## src/rtl/riscv_alu_arbiter.sv

```systemverilog
// riscv_alu_arbiter
//
// Shares a single riscv_alu between NREQ requesters. Each requester
// presents an operation with a valid/ready handshake. The arbiter grants
// one operation per cycle when the response slot is free. The ALU result
// is captured on the next edge, tagged with the owner's index, and held
// until that owner drains it. Only one operation is outstanding at a time.
//
// Configuration macro: RISCV_ALU_ARB_RR_EN
//   defined   -> round-robin grant; the search starts just after the last winner
//   undefined -> fixed priority; the lowest requester index wins
//
// Ports
//   clk        : clock; all state changes on the rising edge
//   rst        : synchronous active-high reset
//   req_valid  : [NREQ]        requester i has an operation pending
//   req_ready  : [NREQ]        one-hot grant (combinational)
//   req_a      : [NREQ*WIDTH]  operand a, slice i = [i*WIDTH +: WIDTH]
//   req_b      : [NREQ*WIDTH]  operand b, sliced the same way
//   req_ctrl   : [NREQ*4]      ALU control, slice i = [i*4 +: 4]
//   rsp_valid  : [NREQ]        one-hot; a result is held for requester i
//   rsp_ready  : [NREQ]        requester i accepts its result
//   rsp_data   : [WIDTH]       registered ALU result
//   rsp_zero   : 1             registered zero flag
//   rsp_id     : [IDW]         owner of the held result

// riscv_alu: purely combinational ALU.
// Control codes that are not recognised give result 0 and zero=1.
module riscv_alu #(
  parameter int WIDTH = 32
) (
  input  logic [3:0]       i_ctrl,
  input  logic [WIDTH-1:0] i_a,
  input  logic [WIDTH-1:0] i_b,
  output logic [WIDTH-1:0] o_result,
  output logic             o_zero
);

  // Decode the control code into one of the supported operations.
  // Set-less-than compares the operands as unsigned values.
  always_comb begin
    o_result = '0;
    case (i_ctrl)
      4'b0000: o_result = i_a & i_b;
      4'b0001: o_result = i_a | i_b;
      4'b0010: o_result = i_a + i_b;
      4'b0110: o_result = i_a - i_b;
      4'b0111: o_result = (i_a < i_b) ? {{(WIDTH-1){1'b0}}, 1'b1} : '0;
      4'b1100: o_result = ~(i_a | i_b);
      default: o_result = '0;
    endcase
  end

  assign o_zero = (o_result == '0);

endmodule

module riscv_alu_arbiter #(
  parameter int WIDTH = 32,
  parameter int NREQ  = 2,
  parameter int IDW   = $clog2(NREQ)
) (
  input  logic                  clk,
  input  logic                  rst,
  input  logic [NREQ-1:0]       req_valid,
  output logic [NREQ-1:0]       req_ready,
  input  logic [NREQ*WIDTH-1:0] req_a,
  input  logic [NREQ*WIDTH-1:0] req_b,
  input  logic [NREQ*4-1:0]     req_ctrl,
  output logic [NREQ-1:0]       rsp_valid,
  input  logic [NREQ-1:0]       rsp_ready,
  output logic [WIDTH-1:0]      rsp_data,
  output logic                  rsp_zero,
  output logic [IDW-1:0]        rsp_id
);

  logic [NREQ-1:0]  r_rspValid;
  logic [WIDTH-1:0] r_rspData;
  logic             r_rspZero;
  logic [IDW-1:0]   r_rspId;

  logic             w_drain;
  logic             w_slotFree;
  logic             w_found;
  logic             w_grant;
  logic [IDW-1:0]   w_grantIdx;
  logic [WIDTH-1:0] w_aluA;
  logic [WIDTH-1:0] w_aluB;
  logic [3:0]       w_aluCtrl;
  logic [WIDTH-1:0] w_aluResult;
  logic             w_aluZero;

  // rsp_valid is one-hot on the owner. AND-ing it with rsp_ready therefore
  // picks out only the owner's ready, so ready bits from other requesters
  // have no effect.
  assign w_drain    = |(r_rspValid & rsp_ready);
  assign w_slotFree = (r_rspValid == '0) || w_drain;

`ifdef RISCV_ALU_ARB_RR_EN
  logic [IDW-1:0] r_last;

  // Round-robin search. Start one past the previous winner and wrap modulo
  // NREQ. The first requester found with valid set wins.
  always_comb begin
    w_found    = 1'b0;
    w_grantIdx = '0;
    for (int k = 1; k <= NREQ; k++) begin
      if (!w_found && req_valid[(int'(r_last) + k) % NREQ]) begin
        w_found    = 1'b1;
        w_grantIdx = IDW'((int'(r_last) + k) % NREQ);
      end
    end
  end

  // The pointer moves only when a grant is actually issued. Its reset value
  // of NREQ-1 makes requester 0 the first winner.
  always_ff @(posedge clk) begin
    if (rst) begin
      r_last <= IDW'(NREQ - 1);
    end else if (w_grant) begin
      r_last <= w_grantIdx;
    end
  end
`else
  // Fixed priority. The loop scans downward so that the lowest set index
  // is the last write and therefore wins.
  always_comb begin
    w_found    = 1'b0;
    w_grantIdx = '0;
    for (int i = NREQ - 1; i >= 0; i--) begin
      if (req_valid[i]) begin
        w_found    = 1'b1;
        w_grantIdx = IDW'(i);
      end
    end
  end
`endif

  assign w_grant = w_slotFree && w_found;

  // One-hot grant. It is issued only when the slot can take a new result.
  always_comb begin
    req_ready = '0;
    if (w_grant) begin
      req_ready[w_grantIdx] = 1'b1;
    end
  end

  // Steer the winner's payload into the shared ALU.
  always_comb begin
    w_aluA    = '0;
    w_aluB    = '0;
    w_aluCtrl = '0;
    for (int i = 0; i < NREQ; i++) begin
      if (w_grantIdx == IDW'(i)) begin
        w_aluA    = req_a[i*WIDTH +: WIDTH];
        w_aluB    = req_b[i*WIDTH +: WIDTH];
        w_aluCtrl = req_ctrl[i*4 +: 4];
      end
    end
  end

  riscv_alu #(.WIDTH(WIDTH)) u_alu (
    .i_ctrl   (w_aluCtrl),
    .i_a      (w_aluA),
    .i_b      (w_aluB),
    .o_result (w_aluResult),
    .o_zero   (w_aluZero)
  );

  // Response slot. A grant takes priority over a drain because draining and
  // refilling on the same edge must load the new result. A drain with no
  // new grant clears only the valid bits; data, zero and id keep their
  // last values.
  always_ff @(posedge clk) begin
    if (rst) begin
      r_rspValid <= '0;
      r_rspData  <= '0;
      r_rspZero  <= 1'b1;
      r_rspId    <= '0;
    end else if (w_grant) begin
      r_rspValid <= req_ready;
      r_rspData  <= w_aluResult;
      r_rspZero  <= w_aluZero;
      r_rspId    <= w_grantIdx;
    end else if (w_drain) begin
      r_rspValid <= '0;
    end
  end

  assign rsp_valid = r_rspValid;
  assign rsp_data  = r_rspData;
  assign rsp_zero  = r_rspZero;
  assign rsp_id    = r_rspId;

endmodule

```

## config.mk

```make
export PLATFORM = asap7
export DESIGN_NAME = riscv_alu_arbiter
export DESIGN_NICKNAME = d
export VERILOG_FILES = /design/src/rtl/riscv_alu_arbiter.sv
export SDC_FILE = /design/constraint.sdc
export NUM_CORES = 1
export LEC_CHECK = 0
export ABC_CLOCK_PERIOD_IN_PS = 1061
export BUFFER_PORTS_ARGS = -buffer_cell BUFx3_ASAP7_75t_R
export CAP_MARGIN = 30
export CORE_ASPECT_RATIO = 2
export CORE_MARGIN = 1
export CORE_UTILIZATION = 35
export CORNER = TC
export CTS_CLUSTER_DIAMETER = 50
export DETAILED_ROUTE_END_ITERATION = 7
export GPL_ROUTABILITY_DRIVEN = 0
export PLACE_DENSITY_LB_ADDON = 0.08
export SLEW_MARGIN = 10
export SYNTH_ARGS = -nofsm -noshare
export SYNTH_HDL_FRONTEND = slang
export SYNTH_SLANG_ARGS = --single-unit
```

## constraint.sdc

```tcl
# times in ps, capacitances in fF
create_clock -name clk -period 1061 [get_ports clk]
set_clock_uncertainty 15 [all_clocks]
set_input_delay 106.1 -clock clk [delete_from_list [all_inputs] [get_ports clk]]
set_output_delay 106.1 -clock clk [all_outputs]
set_load 2 [all_outputs]
```

==> results of run 1 <==
-- cells by family after synthesis --
kind of cell / synth area share [%]
flip-flops: 6.96
AO/OA/AOI/OAI: 39.4
buffers and inverters: 7.87
adder cells (fa/ha/maj): 3.06
AND/OR/NAND/NOR: 32.9
XOR/XNOR: 9.81
-- sequential cells by signal, summed over array words and instances, names as in the netlist --
| register | flops |
|---|---|
| rsp_data | 32 |
| rsp_id | 1 |
| rsp_valid | 2 |
| rsp_zero | 1 |
-- metal layers --
metal  vias to the layer above  wire length [µm]  GRT usage (%)
M1                        5403                 -              -
M2                        8165              1870           23.9
M3                         868              3110           29.3
M4                         140               392           1.83
M5                           2               222           3.24
M6                           2                 0              0
M7                           -                 5         0.0842
-- cells in the mapped netlist, types with 36 or more instances --
| cell | count | share of area [%] |
|---|---|---|
| XNOR2x2 | 38 | 4.0 |
| OR3x1 | 59 | 3.4 |
| OR2x2 | 42 | 2.4 |
| OA21x2 | 64 | 4.3 |
| AND2x2 | 121 | 7.0 |
| INVx1 | 119 | 3.5 |
| OA211x2 | 66 | 5.1 |
| XOR2x2 | 52 | 5.5 |
| NAND2x1 | 76 | 4.4 |
| AND3x1 | 94 | 5.5 |
| BUFx2 | 68 | 3.3 |
| AOI21x1 | 37 | 2.9 |
| OAI21x1 | 41 | 3.2 |
| AND4x1 | 54 | 3.7 |
| AO21x1 | 167 | 9.7 |
| DFFHQNx1 | 36 | 7.0 |
| AO221x1 | 36 | 3.5 |
-- through the flow --
step	worst slack, ps	hold WS [ps]	std cells	power (mW)	area, µm²
detailed placement	257	43.9	1726	0.291	167
global placement	259	43.8	1726	0.291	167
finish	299	43.6	1734	0.328	168
CTS	314	44.3	1734	0.327	168
global route	290	45.0	1734	0.337	168
floorplan	371	41.3	1407	0.238	151
-- worst max-delay path by stage --
stage                       from                    end  slack, ps  cells past startpoint
global route        req_valid[0]  rsp_zero$_SDFFE_PP1P_        290                     18
global placement    req_valid[0]  rsp_zero$_SDFFE_PP1P_        259                     18
detailed placement  req_valid[0]  rsp_zero$_SDFFE_PP1P_        257                     18
floorplan           req_valid[0]  rsp_zero$_SDFFE_PP1P_        371                     19
finish              req_valid[0]  rsp_zero$_SDFFE_PP1P_        299                     18
CTS                 req_valid[1]  rsp_zero$_SDFFE_PP1P_        314                     18
-- worst max-delay path: stages --
cell and delay, ps:
BUFx3 52, INVx3 28, BUFx6f 54, AND3x1 42, AOI21x1 19, INVx2 21
FAx1 20, INVx1 19, AND3x1 33, OA31x2 31, AO221x1 51, XNOR2x2 44
AOI221x1 21, AND5x1 52, AND4x1 33, AND5x1 48, AND5x1 47, AO31x2 23
-- power by group through the flow --
stage                     combinational (mW)  sequential [mW]  clock (mW)
after detailed placement               0.240           0.0514           0
after floorplan                        0.187           0.0510           0
after global routing                   0.249           0.0503      0.0378
after CTS                              0.240           0.0501      0.0367
after global placement                 0.239           0.0514           0
final                                  0.242           0.0501      0.0362
-- layout make-up --
type                       instances  share of cell area (%)
timing repair buffer             187                    9.76
multi-input combinational       1165                    76.3
inverter                         122                    3.21
clock buffer                       7                   0.685
sequential                        36                    6.24
clock inverter                     1                  0.0433
tap                              216                    3.74
==> results.py, run 1 <==
metrics = {
    "outcome": {
        "status": "completed",
    },
    "detailed_routing": {
        "drtIter0Drc": 321,
        "routed_via_density": 8.41,
        "ant_nets": 0,
        "wl_um": 5600,
        "firstDrtPassIters": 7,
        "drc": 0,
        "vias": 14600,
        "wire_per_inst_um": 3.23,
    },
    "power_and_ir_drop": {
        "ir_worst_vdd_mv": 0.840,
        "internal-power_mw": 0.181,
        "p_per_area_nw_per_um2": 1950,
        "combPwrFrac_pct": 73.7,
        "power_switching_mw": 0.147,
        "power_frac_clock_pct": 11.0,
        "swShare_pct": 44.8,
        "leakagePower_nw": 136,
        "p_seq_share_pct": 15.3,
    },
    "layout": {
        "mostFrequentLayoutCell": "BUFx3",
        "diodes": 0,
        "layout-drive-gt1-share_pct": 41.9,
        "seqCellArea_um2": 10.5,
        "multi_input_comb_area_um2": 128,
        "fillers": 2347,
        "final_nets": 1661,
        "utilization_pct": 39.4,
        "final_cell_mix": "BUFx3 (186), AO21x1 (167), AND2x2 (121)",
        "syn_to_final_growth_pct": 11.6,
    },
    "synthesis": {
        "ys_types": 44,
        "netlist_area_um2": 151,
        "async_flop_share_pct": 0,
        "synth_ff_type": "DFFHQNx1",
        "syn-num-nets": 1551,
        "netlist_instances": 1407,
        "ys_ff_latch": 36,
        "postSynthAreaPerCell_um2": 0.107,
        "synth_seq_area_share_pct": 6.96,
        "yosysWarnings": 1,
    },
    "clock_network": {
        "h-tree-depth": 2,
        "cts_setup_buffers": 0,
        "cts-buffers-inserted": 5,
        "cts_tree": "built",
        "cts_resized": 0,
        "path_clk_slew_ps": 15,
        "clock_sinks": 36,
        "cts-root-buf": "BUFx8",
        "clk_latency_ps": 49,
        "hold_buffers": 0,
        "clockBufferDepth": 2,
    },
    "critical_path": {
        "reg2reg_to": "rsp_zero$_SDFFE_PP1P_",
        "crit_fanout": 110,
        "reg2regPathDepth": 12,
        "arrival_ps": 782,
        "required_ps": 1081,
        "critPathCaptureType": "register",
        "r2r_slack_ps": 557,
        "start_kind": "primary input",
        "crit_type": "primary input to register",
        "rr_startpoint": "rsp_valid[1]$_SDFFE_PP0P_",
    },
    "placement": {
        "place_hpwl_um": 4610,
        "portBuffers": 179,
    },
    "die": {
        "initial_core_util_pct": 35.3,
        "core_um2": 427,
        "die_w_um": 16.7,
        "die-height_um": 31.4,
        "rows": 108,
        "dieArea_um2": 523,
        "boundaryPins": 180,
    },
    "hold_path": {
        "worstHoldPathType": "register to register",
        "worstHoldStart": "rsp_data[24]$_SDFFE_PP0P_",
        "worstHoldPathCells": 1,
        "min_delay_worst_endpoint": "rsp_data[24]$_SDFFE_PP0P_",
    },
    "timing": {
        "relSlewSlack_pct": 28.7,
        "max_clock_freq_ghz": 1.31,
        "post-route-period-util_pct": 71.8,
        "hold_viol_final": 0,
        "slew_viol_final": 0,
        "fin_setup_tns_ps": 0,
        "worstMarginPinSlew_ps": 228,
        "rsz0062_at_grt": "false",
        "setup_viol": 0,
        "fin_crit_ps": 762,
    },
    "grt": {
        "grt_max_degree": 111,
        "grt_overflow": 0,
        "grt_pass1_vias": 13000,
        "track_usage_pct": 12.3,
        "grt_pass1_wl_um": 7890,
    },
    "flow_run": {
        "cap_violations": 0,
    },
}
(Power assumes the default switching activity.)
==> run 2, diff against run 1 <==
ABC_CLOCK_PERIOD_IN_PS = 790   (was 1061)
clock period = 790 ps   (was 1061 ps; I/O delays follow)
==> run 2 against run 1 <==
Effect of this change:
- via count fell by 1.9%
- sequential power rose by 34%
- sequential share of layout area barely moved
- final cell count rose by 0.52%
- first-iteration DRC count fell by 11%
- flip-flop and latch count did not move
- routed wire length fell by 3.3%
- core utilization rose by 0.23 points
- register-to-register slack got worse by 210 ps
- non-clock buffer count rose by 9
- design area rose by 0.57%
==> results.py, run 2 (synthesis gave the netlist of run 1 again) <==
metrics = {
    "layout": {
        "utilization_pct": 39.7,
        "syn_to_final_growth_pct": 12.2,
        "mostFrequentLayoutCell": "BUFx3",
        "diodes": 0,
        "finish.instance_area_um2": 169,
        "largest_reg_flops": 32,
        "final_cell_mix": "BUFx3 (193), AO21x1 (167), AND2x2 (121)",
        "final_nets": 1670,
        "layout-drive-gt1-share_pct": 42.2,
    },
    "detailed_routing": {
        "drtIter0Drc": 286,
        "wl_m3_um": 2960,
        "firstDrtPassIters": 4,
        "vias": 14300,
        "routed_via_density": 8.20,
        "ant_nets": 0,
        "wire_per_inst_um": 3.11,
        "wl_m4_um": 357,
        "wl_um": 5420,
        "drc": 0,
        "m2Wirelength_um": 1860,
    },
    "grt": {
        "grt_pass1_wl_um": 7790,
        "grt_max_degree": 86,
        "grt_use_m4_pct": 2.07,
        "track_usage_pct": 12.0,
        "top_usage_layer": "M3",
        "grtUsagem2_pct": 23.7,
        "grtUsagem3_pct": 28.0,
        "grt_overflow": 0,
        "grt_pass1_vias": 13100,
    },
    "critical_path": {
        "crit_type": "primary input to register",
        "max_stage_delay_ps": 94,
        "start_kind": "primary input",
        "critPathCaptureType": "register",
        "required_ps": 810,
        "arrival_ps": 683,
        "crit_fanout": 85,
        "cp_common_cell": "AO21x1",
        "crit_chain": "BUFx3 -> INVx3 -> BUFx10 -> OA211x2 -> AO21x1 -> AO221x1 -> AO221x1 -> AO21x1 -> AO21x1 -> XNOR2x2 -> AOI221x1 -> AND5x1 -> AND5x1 -> AO31x2",
        "slowest_stage": "OA211x2",
    },
    "timing": {
        "relSlewSlack_pct": 31.7,
        "max_clock_freq_ghz": 1.51,
        "worstMarginPinSlew_ps": 218,
        "hold_viol_final": 0,
        "slew_viol_final": 0,
        "fin_setup_tns_ps": 0,
        "post-route-period-util_pct": 83.8,
        "setup_viol": 0,
        "fin_crit_ps": 662,
        "rsz0062_at_grt": "false",
    },
    "clock_network": {
        "h-tree-depth": 2,
        "clk_latency_ps": 48,
        "cts_setup_buffers": 0,
        "clockBufferDepth": 2,
        "path_clk_slew_ps": 15,
        "cts-buffers-inserted": 5,
        "cts-root-buf": "BUFx8",
        "clock_sinks": 36,
        "cts_resized": 0,
        "cts_tree": "built",
        "hold_buffers": 0,
    },
    "power_and_ir_drop": {
        "ir_worst_vdd_mv": 1.07,
        "leakagePower_nw": 138,
        "power_mw": 0.438,
        "p_per_area_nw_per_um2": 2590,
    },
    "placement": {
        "postPlaceCellArea_um2": 168,
        "portBuffers": 179,
        "place_hpwl_um": 4550,
    },
    "outcome": {
        "status": "completed",
    },
    "die": {
        "core_um2": 427,
        "initial_core_util_pct": 35.3,
        "rows": 108,
        "dieArea_um2": 523,
        "die-height_um": 31.4,
        "boundaryPins": 180,
        "die_w_um": 16.7,
    },
    "flow_run": {
        "cap_violations": 0,
    },
    "hold_path": {
        "worstHoldPathType": "register to register",
    },
}
-- run 2: final timing paths --
check / start / endpoint / slack, ps / cells after the start
hold reg to reg: rsp_data[14]$_SDFFE_PP0P_ / rsp_data[14]$_SDFFE_PP0P_ / 46 / 1
setup / recovery: req_valid[0] / rsp_zero$_SDFFE_PP1P_ / 128 / 14
setup reg to reg: rsp_valid[1]$_SDFFE_PP0P_ / rsp_zero$_SDFFE_PP1P_ / 351 / 11
hold / removal: rsp_data[14]$_SDFFE_PP0P_ / rsp_data[14]$_SDFFE_PP0P_ / 46 / 1
-- run 2: power breakdown --
group          internal (mW)  switching, mW  total (mW)
logic                  0.150          0.172       0.323
clock network         0.0285         0.0191      0.0476
registers             0.0643        0.00287      0.0672
total                  0.243          0.194       0.438
-- run 2: layout make-up --
class,count,area [µm²]
flip-flops and latches,36,10.5
well taps,216,6.30
clock buffers,7,1.15
fillers,2343,258
inverters,122,5.41
multi-input cells,1165,128
repair buffers,196,17.4
clock inverters,1,0.0729
-- run 2: metal layers --
metal,up-vias,share of wire [%]
M2,7987,34
M6,0,0
M5,0,4.3
M1,5422,-
M3,764,55
M4,126,6.6
M7,-,0
-- run 2: worst max-delay path: cells and delay by family --
family | cells | cell delay, ps
buffers and inverters | 3 | 91
AO/OA/AOI/OAI | 8 | 319
XOR/XNOR | 1 | 29
AND/OR/NAND/NOR | 2 | 90
-- run 2: per-stage QoR --
stage	hold slack, ps	std cells	setup slack, ps
2_1_floorplan	41.3	1407	127
5_1_grt	48.7	1743	120
3_5_place_dp	45.7	1735	85.2
3_3_place_gp	44.2	1735	88.1
6_report	45.9	1743	128
4_1_cts	45.7	1743	141
==> run 3, diff against run 2 <==
ABC_CLOCK_PERIOD_IN_PS = 651   (was 790)
clock period = 651 ps   (was 790 ps; I/O delays follow)
==> run 3 against run 2 <==
Effect of this change:
- sequential power increased by 21%
- final cell count increased by 0.80%
- non-clock buffer count increased by 14
- combinational power increased by 23%
- clock power increased by 47%
- hold slack got worse by 8.0 ps
- global-route usage increased by 0.17 points
==> results.py, run 3 (synthesis gave the netlist of run 1 again) <==
metrics = {
    "clock_network": {
        "hold_buffers": 0,
        "h-tree-depth": 2,
        "path_clk_slew_ps": 16,
        "cts-root-buf": "BUFx8",
        "clk_latency_ps": 48,
        "clockBufferDepth": 2,
        "cts_tree": "built",
        "cts-buffers-inserted": 5,
        "cts_setup_buffers": 0,
        "clock_sinks": 36,
        "cts_resized": 0,
    },
    "layout": {
        "diodes": 0,
        "largest_reg_flops": 32,
        "fin_cells": 1757,
        "final_nets": 1684,
        "multi_input_comb_area_um2": 128,
        "layout-drive-gt1-share_pct": 42.8,
        "mostFrequentLayoutCell": "BUFx3",
        "seqCellArea_um2": 10.5,
        "final_cell_mix": "BUFx3 (202), AO21x1 (167), AND2x2 (121)",
        "syn_to_final_growth_pct": 13.4,
        "fillers": 2414,
    },
    "critical_path": {
        "critPathCaptureType": "register",
        "cp_common_cell": "AND5x1",
        "required_ps": 673,
        "arrival_ps": 602,
        "crit_chain": "BUFx3 -> INVx3 -> OR3x1 -> AND2x2 -> INVx1 -> FAx1 -> INVx1 -> AND3x1 -> OA31x2 -> AO221x1 -> XNOR2x2 -> AOI221x1 -> AND5x1 -> AND4x1 -> AND5x1 -> AND5x1 -> AO31x2",
        "critical_path.top_delay_family": "simple AND/OR/NAND/NOR gates",
        "crit_type": "primary input to register",
        "rr_startpoint": "rsp_valid[1]$_SDFFE_PP0P_",
        "reg2regPathDepth": 11,
        "start_kind": "primary input",
        "max_stage_delay_ps": 52,
        "reg2reg_to": "rsp_zero$_SDFFE_PP1P_",
        "cp.buffers_inverters": 4,
        "crit_fanout": 14,
        "slowest_stage": "AO221x1",
        "cp.depth": 17,
        "r2r_slack_ps": 226,
        "critPathLaunch": "req_valid[1]",
        "crit_end": "rsp_zero$_SDFFE_PP1P_",
    },
    "timing": {
        "worstMarginPinSlew_ps": 206,
        "fin_ws_ps": 71.0,
        "relSlewSlack_pct": 35.5,
        "max_clock_freq_ghz": 1.72,
        "post-route-period-util_pct": 89.1,
        "setup_viol": 0,
        "slew_viol_final": 0,
        "hold_viol_final": 0,
        "fin_setup_tns_ps": 0,
        "rsz0062_at_grt": "false",
        "hold_slack_ps": 37.9,
        "fin_crit_ps": 580,
    },
    "detailed_routing": {
        "ant_nets": 0,
        "vias": 14500,
        "drc": 0,
        "firstDrtPassIters": 4,
        "drtIter0Drc": 330,
        "wl_m3_um": 2990,
        "wire_per_inst_um": 3.13,
        "m2Wirelength_um": 1870,
        "wl_m4_um": 378,
        "wl_um": 5500,
        "routed_via_density": 8.24,
    },
    "hold_path": {
        "worstHoldPathType": "primary input to register",
        "worstHoldPathCells": 2,
    },
    "power_and_ir_drop": {
        "power_switching_mw": 0.238,
        "p_seq_share_pct": 14.9,
        "leakagePower_nw": 141,
        "p_per_area_nw_per_um2": 3210,
        "power_mw": 0.548,
        "swShare_pct": 43.5,
        "internal-power_mw": 0.310,
        "ir_worst_vdd_mv": 2.01,
        "combPwrFrac_pct": 72.3,
        "power_frac_clock_pct": 12.8,
    },
    "placement": {
        "place_hpwl_um": 4650,
        "portBuffers": 179,
        "preCtsSetupSlack_ps": 18.2,
        "dp.cells": 1749,
    },
    "flow_run": {
        "cap_violations": 0,
    },
    "die": {
        "boundaryPins": 180,
        "initial_core_util_pct": 35.3,
        "die_w_um": 16.7,
        "core_um2": 427,
        "die-height_um": 31.4,
        "rows": 108,
        "dieArea_um2": 523,
    },
    "grt": {
        "grt_max_degree": 81,
        "track_usage_pct": 12.1,
        "grt_overflow": 0,
        "grt_pass1_wl_um": 7880,
        "grt_pass1_vias": 13200,
    },
    "outcome": {
        "status": "completed",
    },
}
## run 3: changes by cell type in the layout (fill, tap and decap cells not counted)
| cell | change |
|---|---|
| BUFx24 | +1 |
| BUFx3 | +9 |
| BUFx10 | -2 |
| BUFx6f | +6 |
| BUFx4f | +1 |
| INVx3 | -1 |
## run 3: worst reg2reg max path, stage delays in order (launching register included)
cell and delay [ps]:
DFFHQNx1 64, INVx1 23, AO22x1 30, AO21x1 30, OAI21x1 20, AO21x1 33, NOR3x1 15, AND5x1 43
AND4x1 31, AND5x1 43, AND5x1 44, AO31x2 23
## run 3: area by class of cell
cell class	instances	area share (%)
multi-input combinational	1165	75.1
timing repair buffer	210	11.0
sequential	36	6.14
tap	216	3.68
inverter	122	3.16
clock buffer	8	0.878
## run 3: metrics by stage
| stage | instance area [µm²] | utilization, % |
|---|---|---|
| 6_report | 171 | 40.1 |
| 5_1_grt | 171 | 40.1 |
| 4_1_cts | 171 | 40.1 |
| 3_5_place_dp | 169 | 39.7 |
| 3_3_place_gp | 169 | 39.7 |
| 2_1_floorplan | 151 | - |
## run 3: how the worst min path moves through the flow
stage                                    from                         to  slack (ps)
finish                                    rst        rsp_id$_SDFFE_PP0P_          38
global route                              rst  rsp_data[16]$_SDFFE_PP0P_          39
CTS                                       rst  rsp_data[16]$_SDFFE_PP0P_          36
detailed placement  rsp_data[14]$_SDFFE_PP0P_  rsp_data[14]$_SDFFE_PP0P_          45
global placement    rsp_data[14]$_SDFFE_PP0P_  rsp_data[14]$_SDFFE_PP0P_          45
floorplan           rsp_data[14]$_SDFFE_PP0P_  rsp_data[14]$_SDFFE_PP0P_          41
## run 3: routing by layer
metal  GRT usage [%]  part of all wire [%]  vias up
M7             0.116                 0.091        -
M6                 0                     0        2
M5              3.60                   4.7        2
M4              1.99                   6.9      156
M3              28.3                    54      843
M2              24.0                    34     8016
M1                 -                     -     5451
## run 3: power groups by stage
stage	sequential (mW)	clock [mW]	combinational, mW
2_1_floorplan	0.0832	0	0.304
3_3_place_gp	0.0837	0	0.394
3_5_place_dp	0.0838	0	0.394
4_1_cts	0.0817	0.0708	0.395
5_1_grt	0.0820	0.0726	0.411
6_report	0.0816	0.0701	0.396
